`config.mk`:
```
export PLATFORM = asap7
export DESIGN_NAME = m_wbone_latbank_flat
export DESIGN_NICKNAME = d
export VERILOG_FILES = /design/src/rtl/m_wbone_latbank_if.sv /design/src/rtl/m_wbone_latbank.sv /design/src/flat_wrapper.sv
export SDC_FILE = /design/constraint.sdc
export NUM_CORES = 1
export LEC_CHECK = 0
export ABC_AREA = 0
export ABC_CLOCK_PERIOD_IN_PS = 1970
export BUFFER_PORTS_ARGS = -buffer_cell BUFx3_ASAP7_75t_R
export CAP_MARGIN = 5
export CORE_ASPECT_RATIO = 1.5
export CORE_MARGIN = 1
export CORE_UTILIZATION = 40
export CORNER = WC
export CTS_CLUSTER_DIAMETER = 50
export DETAILED_ROUTE_END_ITERATION = 12
export PLACE_DENSITY_LB_ADDON = 0.15
export REMOVE_ABC_BUFFERS = 1
export SYNTH_ARGS = -nofsm -noshare
export SYNTH_HDL_FRONTEND = slang
export SYNTH_SLANG_ARGS = --single-unit
```
`constraint.sdc`:
```
# times in ps, capacitances in fF
create_clock -name CLK_I -period 1970 [get_ports CLK_I]
set_input_delay 295.5 -clock CLK_I [delete_from_list [all_inputs] [get_ports CLK_I]]
set_output_delay 295.5 -clock CLK_I [all_outputs]
set_load 2 [all_outputs]
```
`src/rtl/m_wbone_latbank_if.sv`:
```
`timescale 1ns/1ps
`default_nettype none
// ============================================================================
// Module   : m_wbone_latbank_if
// Purpose  : Classic wishbone slave-port bundle for the latency test bank.
// Ports    : STB_I/WE_I/SEL_I/ADR_I/DAT_I  master -> slave
//            ACK_O/DAT_O                   slave  -> master
// Revision : 1.0  initial release
// ============================================================================
interface m_wbone_latbank_if #(
    parameter int AW = 3
);
    logic          STB_I;
    logic          WE_I;
    logic [3:0]    SEL_I;
    logic [AW-1:0] ADR_I;
    logic [31:0]   DAT_I;
    logic          ACK_O;
    logic [31:0]   DAT_O;

    modport master (
        output STB_I, WE_I, SEL_I, ADR_I, DAT_I,
        input  ACK_O, DAT_O
    );

    modport slave (
        input  STB_I, WE_I, SEL_I, ADR_I, DAT_I,
        output ACK_O, DAT_O
    );
endinterface
`default_nettype wire

```
`src/rtl/m_wbone_latbank.sv`:
```
`timescale 1ns/1ps
`default_nettype none
// ============================================================================
// Module   : m_wbone_latbank
// Purpose  : Wishbone test slave with a bank of byte-selectable 32-bit
//            registers and separately programmable read/write ACK latency,
//            optional auto-ramping latency and a completed-access counter.
//            Word 0 = CTRL, word 1 = ACKCNT (read-only), words 2.. = data.
// Ports    : CLK_I    clock
//            RST_I    asynchronous active-high reset
//            wb       wishbone slave port (STB/WE/SEL/ADR/DAT_I, ACK/DAT_O)
//            busy     high while an access waits for its latency to expire
//            regctrl  current CTRL contents
// Revision : 1.0  initial release
// ============================================================================
module m_wbone_latbank #(
    parameter int          AW                       = 3,
    parameter int          LATWIDTH                 = 6,
    parameter logic [31:0] RESETCTRL                = 32'h0,
    parameter bit          DAT_O_ZERO_WHEN_INACTIVE = 1'b1
) (
    input  wire           CLK_I,
    input  wire           RST_I,
    m_wbone_latbank_if.slave wb,
    output logic          busy,
    output logic [31:0]   regctrl
);
    localparam int          NWORDS      = 2 ** AW;
    localparam logic [31:0] C_LATMASK   = (32'd1 << LATWIDTH) - 32'd1;
    localparam logic [31:0] C_CTRLMASK  = 32'h0001_0000 | (C_LATMASK << 8) | C_LATMASK;
    localparam logic [AW-1:0] C_ADR_CTRL = '0;
    localparam logic [AW-1:0] C_ADR_CNT  = AW'(1);

    typedef enum logic [1:0] {
        S_IDLE = 2'd0,
        S_WAIT = 2'd1,
        S_ACK  = 2'd2
    } state_t;

    state_t              r_state;
    logic [LATWIDTH-1:0] r_cnt;
    logic                r_we;
    logic [AW-1:0]       r_adr;
    logic [3:0]          r_sel;
    logic [31:0]         r_dat_in;
    logic                r_ack;
    logic [31:0]         r_rdata;
    logic [31:0]         r_ctrl;
    logic [31:0]         r_ackcnt;
    logic [31:0]         r_mem [NWORDS];

    logic [LATWIDTH-1:0] w_lat;
    logic [31:0]         w_wmask;
    logic [31:0]         w_rdword;
    logic [31:0]         w_ctrl_wr;
    logic [31:0]         w_mem_wr;

    // Latency is chosen from the live request, so a CTRL write only affects
    // accesses that start after it has committed.
    assign w_lat     = wb.WE_I ? r_ctrl[LATWIDTH-1:0] : r_ctrl[LATWIDTH+7:8];
    assign w_wmask   = {{8{r_sel[3]}}, {8{r_sel[2]}}, {8{r_sel[1]}}, {8{r_sel[0]}}};
    assign w_ctrl_wr = ((r_ctrl & ~w_wmask) | (r_dat_in & w_wmask)) & C_CTRLMASK;
    assign w_mem_wr  = (r_mem[r_adr] & ~w_wmask) | (r_dat_in & w_wmask);

    always_comb begin
        w_rdword = r_mem[r_adr];
        if (r_adr == C_ADR_CTRL) begin
            w_rdword = r_ctrl;
        end else if (r_adr == C_ADR_CNT) begin
            w_rdword = r_ackcnt;
        end
    end

    // S_ACK is the commit cycle; the registered ACK_O appears on the edge
    // that leaves it, so ACK_O rises L+1 edges after the request is sampled.
    always_ff @(posedge CLK_I or posedge RST_I) begin
        if (RST_I) begin
            r_state  <= S_IDLE;
            r_cnt    <= '0;
            r_we     <= 1'b0;
            r_adr    <= '0;
            r_sel    <= '0;
            r_dat_in <= '0;
            r_ack    <= 1'b0;
            r_rdata  <= '0;
            r_ctrl   <= RESETCTRL & C_CTRLMASK;
            r_ackcnt <= '0;
            busy     <= 1'b0;
            for (int i = 0; i < NWORDS; i++) begin
                r_mem[i] <= '0;
            end
        end else begin
            r_ack <= 1'b0;
            case (r_state)
                S_IDLE: begin
                    if (wb.STB_I) begin
                        r_we     <= wb.WE_I;
                        r_adr    <= wb.ADR_I;
                        r_sel    <= wb.SEL_I;
                        r_dat_in <= wb.DAT_I;
                        r_cnt    <= w_lat;
                        if (w_lat == '0) begin
                            r_state <= S_ACK;
                        end else begin
                            r_state <= S_WAIT;
                            busy    <= 1'b1;
                        end
                    end
                end
                S_WAIT: begin
                    if (!wb.STB_I) begin
                        // Master gave up: drop the access without side effects.
                        r_state <= S_IDLE;
                        busy    <= 1'b0;
                    end else if (r_cnt == LATWIDTH'(1)) begin
                        r_state <= S_ACK;
                        r_cnt   <= '0;
                        busy    <= 1'b0;
                    end else begin
                        r_cnt <= r_cnt - LATWIDTH'(1);
                    end
                end
                S_ACK: begin
                    r_state  <= S_IDLE;
                    r_ack    <= 1'b1;
                    r_ackcnt <= r_ackcnt + 32'd1;
                    r_rdata  <= r_we ? 32'd0 : w_rdword;
                    // An explicit CTRL write takes precedence over ramping.
                    if (r_we && (r_adr == C_ADR_CTRL)) begin
                        r_ctrl <= w_ctrl_wr;
                    end else if (r_ctrl[16]) begin
                        r_ctrl[LATWIDTH-1:0]   <= r_ctrl[LATWIDTH-1:0] + LATWIDTH'(1);
                        r_ctrl[LATWIDTH+7:8]   <= r_ctrl[LATWIDTH+7:8] + LATWIDTH'(1);
                    end
                    if (r_we && (r_adr != C_ADR_CTRL) && (r_adr != C_ADR_CNT)) begin
                        r_mem[r_adr] <= w_mem_wr;
                    end
                end
                default: begin
                    r_state <= S_IDLE;
                    busy    <= 1'b0;
                end
            endcase
        end
    end

    assign wb.ACK_O = r_ack;
    assign regctrl  = r_ctrl;

    generate
        if (DAT_O_ZERO_WHEN_INACTIVE) begin : g_dat_gated
            assign wb.DAT_O = r_ack ? r_rdata : 32'd0;
        end else begin : g_dat_raw
            assign wb.DAT_O = r_rdata;
        end
    endgenerate
endmodule
`default_nettype wire
```
`src/flat_wrapper.sv`:
```
// flat-port wrapper written by rule: the top's interface ports become plain ports
module m_wbone_latbank_flat 
#(
    parameter int          AW                       = 3,
    parameter int          LATWIDTH                 = 6,
    parameter logic [31:0] RESETCTRL                = 32'h0,
    parameter bit          DAT_O_ZERO_WHEN_INACTIVE = 1'b1
)
  (CLK_I, RST_I, busy, regctrl, wb_STB_I, wb_WE_I, wb_SEL_I, wb_ADR_I, wb_DAT_I, wb_ACK_O, wb_DAT_O);
  m_wbone_latbank_if #(.AW(AW)) wb_i ();
  input  wire CLK_I;
  input  wire RST_I;
  output logic busy;
  output logic [31:0] regctrl;
  input wire logic [$bits(wb_i.STB_I)-1:0] wb_STB_I;
  input wire logic [$bits(wb_i.WE_I)-1:0] wb_WE_I;
  input wire logic [$bits(wb_i.SEL_I)-1:0] wb_SEL_I;
  input wire logic [$bits(wb_i.ADR_I)-1:0] wb_ADR_I;
  input wire logic [$bits(wb_i.DAT_I)-1:0] wb_DAT_I;
  output wire logic [$bits(wb_i.ACK_O)-1:0] wb_ACK_O;
  output wire logic [$bits(wb_i.DAT_O)-1:0] wb_DAT_O;
  assign wb_i.STB_I = wb_STB_I;
  assign wb_i.WE_I = wb_WE_I;
  assign wb_i.SEL_I = wb_SEL_I;
  assign wb_i.ADR_I = wb_ADR_I;
  assign wb_i.DAT_I = wb_DAT_I;
  assign wb_ACK_O = wb_i.ACK_O;
  assign wb_DAT_O = wb_i.DAT_O;
  m_wbone_latbank #(.AW(AW), .LATWIDTH(LATWIDTH), .RESETCTRL(RESETCTRL), .DAT_O_ZERO_WHEN_INACTIVE(DAT_O_ZERO_WHEN_INACTIVE)) u_core (.CLK_I(CLK_I), .RST_I(RST_I), .wb(wb_i), .busy(busy), .regctrl(regctrl));
endmodule
```
# Yosys cells after proc, flatten, opt, wreduce, memory -nomap -nowiden
# Cells that the tools add are included.
# word_totals
regBits	383
input_bits	43
output_inout_bits	66
word_cells	90
# classes
add_sub_neg	4
order_cmp	2
n_eq_ne	9
muxes	30
n_bitwise	8
reduce_logical	17
# op_table
cell	count
256-bit bitwise mux	1
32-bit two-way mux	7
32-bit binary-select mux with 3-bit select	1
32-bit demux with 3-bit select	1
32-bit AND	2
6-bit two-way mux	8
32-bit by 1-bit adder with 32-bit output (second input constant)	1
32-bit NOT	1
32-bit bitwise OR	1
17-bit AND	1
17-bit bitwise OR	1
6-bit by 1-bit adder with 6-bit output (second input constant)	2
6-bit case mux with 2 select lines	1
2-bit AND reduction	5
2-bit two-way mux	4
6-bit by 1-bit equality test with 1-bit output (second input constant)	1
6-bit zero test	1
2-bit != test (second input constant)	3
6-bit by 1-bit subtractor with 6-bit output (second input constant)	1
1-bit two-way mux	5
4-bit >= comparator (second input constant)	1
1-bit logical AND	4
4-bit by 1-bit < comparator with 1-bit output (second input constant)	1
3-bit NOT with 4-bit output	1
14 further kinds	15

# Depth between registers and ports, before layout
# depth
ltp_word	7
ltp_mapped	10
mapped_depth_nobuf	6

# Least setup slack after synthesis
# OpenSTA, ideal clock, no wires.
# synth_path
kind	input to register
start	input wb_WE_I
end	register u_core.r_cnt[2]
setup_ps	36.9
arrival_time_ps	510.1
required_time_ps	1933.1
setup_slack_ps	1423.0
path_stages	6
n_path_buf	1
cell_sequence	BUFx2 > OR2x2 > OA211x2 > AO21x1 > AO21x1 > OAI21x1
# synth_via
elab_chain_cells	3
# synth_lines
element	line	text
start, declared	flat_wrapper.sv:16	input wire logic [$bits(wb_i.WE_I)-1:0] wb_WE_I;
6-bit two-way mux	m_wbone_latbank.sv:60	assign w_lat = wb.WE_I ? r_ctrl[LATWIDTH-1:0] : r_ctrl[LATWIDTH+7:8];
6-bit two-way mux	m_wbone_latbank.sv:96	if (wb.STB_I) begin
6-bit case mux with 2 select lines	m_wbone_latbank.sv:94	case (r_state)
end signal, assigned	m_wbone_latbank.sv:101	r_cnt <= w_lat;
end signal, assigned	m_wbone_latbank.sv:120	r_cnt <= r_cnt - LATWIDTH'(1);
end, declared	m_wbone_latbank.sv:41	logic [LATWIDTH-1:0] r_cnt;
# Every way passes these cells. The select of a mux whose other input is x is not followed.
# A chain may end at the register's enable or synchronous reset.

# Final worst setup path
# layout_path
start	register u_core.r_adr[1]
end	register u_core.r_mem[186] in the netlist's numbering
# layout_via
elab_chain_cells	7
elab_cells_between_ends	17
cone_classes	2 x order compare; 1 x eq/ne; 6 x mux; 3 x bitwise; 5 x reduce/logical
# layout_lines
element	line	text
start, declared	m_wbone_latbank.sv:43	logic [AW-1:0] r_adr;
start signal, assigned	m_wbone_latbank.sv:98	r_adr <= wb.ADR_I;
3-bit NOT with 4-bit output (implied by the code)	m_wbone_latbank.sv:63, m_wbone_latbank.sv:136	
32-bit binary-select mux with 3-bit select	m_wbone_latbank.sv:63	assign w_mem_wr = (r_mem[r_adr] & ~w_wmask) | (r_dat_in & w_wmask);
32-bit two-way mux (implied by the code) (2 in series)	m_wbone_latbank.sv:63	
32-bit AND	m_wbone_latbank.sv:63	
32-bit bitwise OR	m_wbone_latbank.sv:63	
256-bit bitwise mux	m_wbone_latbank.sv:136	r_mem[r_adr] <= w_mem_wr;
end signal, assigned by index	m_wbone_latbank.sv:136	
end, declared	m_wbone_latbank.sv:50	logic [31:0] r_mem [NWORDS];
# Parallel ways exist; a longest one is shown, timed or not. The select of a mux whose other input is x is not followed.

==> metrics.txt <==
area leader, netlist DFFASRHQNx1; CP Max Fanout 68; post-DR wirelength/cell 2.61 µm; Max Clk Rate 1.22 GHz; critical setup path kind reg2reg; WP data required 2089 ps; fin util 45.2%; IO Port Bufs 89; final antenna-violating net count 0; type of origin of the critical path register; min-delay worst type reg2reg; vias in the first global route roughly 15000; Worst-Margin Slew 283 ps; Final Hold Vio Count 0; worst relative slew slack 11.4%; skew final 14.1 ps; total power 0.000682 W; core area 604 µm²; CTS tree done; maxcap violations 0; Die Ht 32.3 µm; Seq/Total Area, Yosys about half; Register-to-Register Setup Slack 1153 ps; RR Startpoint u_core.r_adr[1]; Skew-Pair Late Insertion Delay between 100 and 150 ps; R2R depth 6; die area 716 µm²; Slew Limit Fails 0; row count 111; cell count after synthesis 1622; Tot GR Track Use 9.62%; Ant. Diodes 0; DR iter-0 viols about 460; Root Buffer BUFx8; FFs w/ async S/R, synth between 90% and 100%; setup violators final 0; Tmin final 817 ps; Setup crit end u_core.r_mem[186]; share of layout cells above drive strength 1 21.1%; # Post-CTS Setup Buffers 0; setup TNS 0 ps; Clock H-tree levels 1; cell breakdown of the critical path BUFx5 > INVx3 > AND5x1 > BUFx3 > NOR2x1 > AO21x1; hold_buf cts 0; share of the synthesized area in the top cell type 49.5%; global route overflow 0; fin crit share 41.5%; Leak Pwr 2590 nW; first-pass GRT wire length 8.65 mm; largest cells by area after synthesis DFFASRHQNx1 (49%), NOR2x1 (8.9%), AO21x1 (7.9%), BUFx2 (3.8%), OAI21x1 (3.6%); vias per cell between 7 and 8; crit path from u_core.r_adr[1]; Mapped Area 244 µm²; nets 1999; die width 22.2 µm; detailed placer's ending HPWL 3.81 mm; IO Count 109; most numerous cell in the Yosys netlist DFFASRHQNx1; largest net degree at the start of global routing 72; Ys Warns 1; 1st-pass router iterations 5; status complete, no violations; Fillers 3063; Routed Wire Length 5.73 mm; syn_area_per_cell ~0.15 µm²; synth unique cells 33; VDD IR max 0.000966 V; DRC 0; # resized after CTS 0; RSZ-0062 raised after global routing no; Crit path largest cell delay 187 ps; Num CTS Buffers 19; routed via count 16204; Crit. End Element register; CP arrival 937 ps; CTS Buffer Depth 3; Main synth FF type DFFASRHQNx1; r2r endpoint u_core.r_mem[186]; Routability Congestion 0.584; Slowest cell on crit path AND5x1; most frequent cells after synthesis DFFASRHQNx1 (319), NOR2x1 (248), AO21x1 (220), BUFx2 (126), NAND2x1 (85); #FFs+latches synth approximately 320; PwrDens 2500 nW/µm²; Syn-to-layout area delta 11.7%; clock sinks 319; Reg clk slew, reported paths 25 ps; Starting Density around two fifths
layout make-up:
cell class | instances | area (µm²) | area share, %
timing repair buffer | 122 | 10.6 | 3.87
tap | 222 | 6.47 | 2.37
multi-input combinational | 1086 | 109 | 40.0
sequential | 319 | 121 | 44.3
clock buffer | 27 | 6.97 | 2.55
clock inverter | 6 | 0.889 | 0.326
inverter | 70 | 3.21 | 1.17
tie | 338 | 14.8 | 5.41
critical path, delay by kind of cell, from the launching register on:
kind,cells,cell delay [ps]
buffers and inverters,3,359
AND/OR/NAND/NOR,2,231
flip-flops,1,86
AO/OA/AOI/OAI,1,41
where the power goes:
part	internal, W	switching, W	total [W]
clock	0.0000595	0.0000542	0.000114
combinational	0.000138	0.000171	0.000310
sequential	0.000204	0.0000541	0.000258
total	0.000401	0.000279	0.000682
how the worst min path moves through the flow:
stage / startpoint / to / slack, ps / depth (start not counted)
after global placement: u_core.r_rdata[24] / u_core.r_rdata[24] / 84 / 1
after floorplan: u_core.r_rdata[14] / u_core.r_rdata[14] / 81 / 1
after CTS: u_core.r_rdata[21] / u_core.r_rdata[21] / 85 / 1
after detailed placement: u_core.r_rdata[26] / u_core.r_rdata[26] / 85 / 1
after global routing: u_core.r_rdata[21] / u_core.r_rdata[21] / 86 / 1
final: u_core.r_rdata[12] / u_core.r_rdata[12] / 84 / 1
through the flow:
step	std cells	instance area, µm²	hold WS (ps)	setup WS (ps)
4_1_cts	2190	273	84.6	1195
2_1_floorplan	1813	248	81.1	117
3_3_place_gp	2157	265	84.3	1202
5_1_grt	2190	273	86.3	1125
3_5_place_dp	2157	265	84.7	1201
6_report	2190	273	84.4	1153
placed cells by master, fill, tap and decap left out, drive strengths merged:
cell type and instances:
AO32 3, XNOR2 7, CKINVDC 1, AO21 220
BUF 149, OR4 13, OR2 74, AND2 33
TIELO 19, AO22 1, AO221 17, OA21 79
AND5 1, AOI22 1, AOI21 27, AOI221 19
TIEHI 319, OAI21 75, NAND3 1, DFFASRHQN 319
AND3 12, INV 75, OR3 42, OA211 38
OR5 6, XOR2 25, NOR2 248, OAI22 46
AND4 13, NAND2 85
cell families after synthesis:
group           Yosys count  share of synthesized area [%]
compound gates          526                           23.5
xor+xnor                 32                           2.10
buf+inv                 215                           5.78
flops                   319                           49.5
other cells               2                         0.0358
simple gates            528                           19.2
sequential cells by signal, summed over array words and instances (netlist names):
register,cells
u_core.r_mem,192
u_core.r_ackcnt,32
u_core.r_dat_in,32
u_core.r_rdata,32
u_core.regctrl,13
u_core.r_cnt,6
u_core.r_sel,4
u_core.r_adr,3
u_core.r_state,2
u_core.busy,1
u_core.r_we,1
u_core.wb.ACK_O,1
per-layer routing:
layer	vias up	global-route usage, %	part of all wire [%]	routed length (µm)
M1	5807	-	-	-
M2	9516	22.6	37	2140
M3	808	20.7	52	3010
M4	73	2.05	8.5	486
M5	0	1.49	1.7	98
M6	0	0	0	0
M7	-	0	0	0
Power figures use the tool's default switching activity.
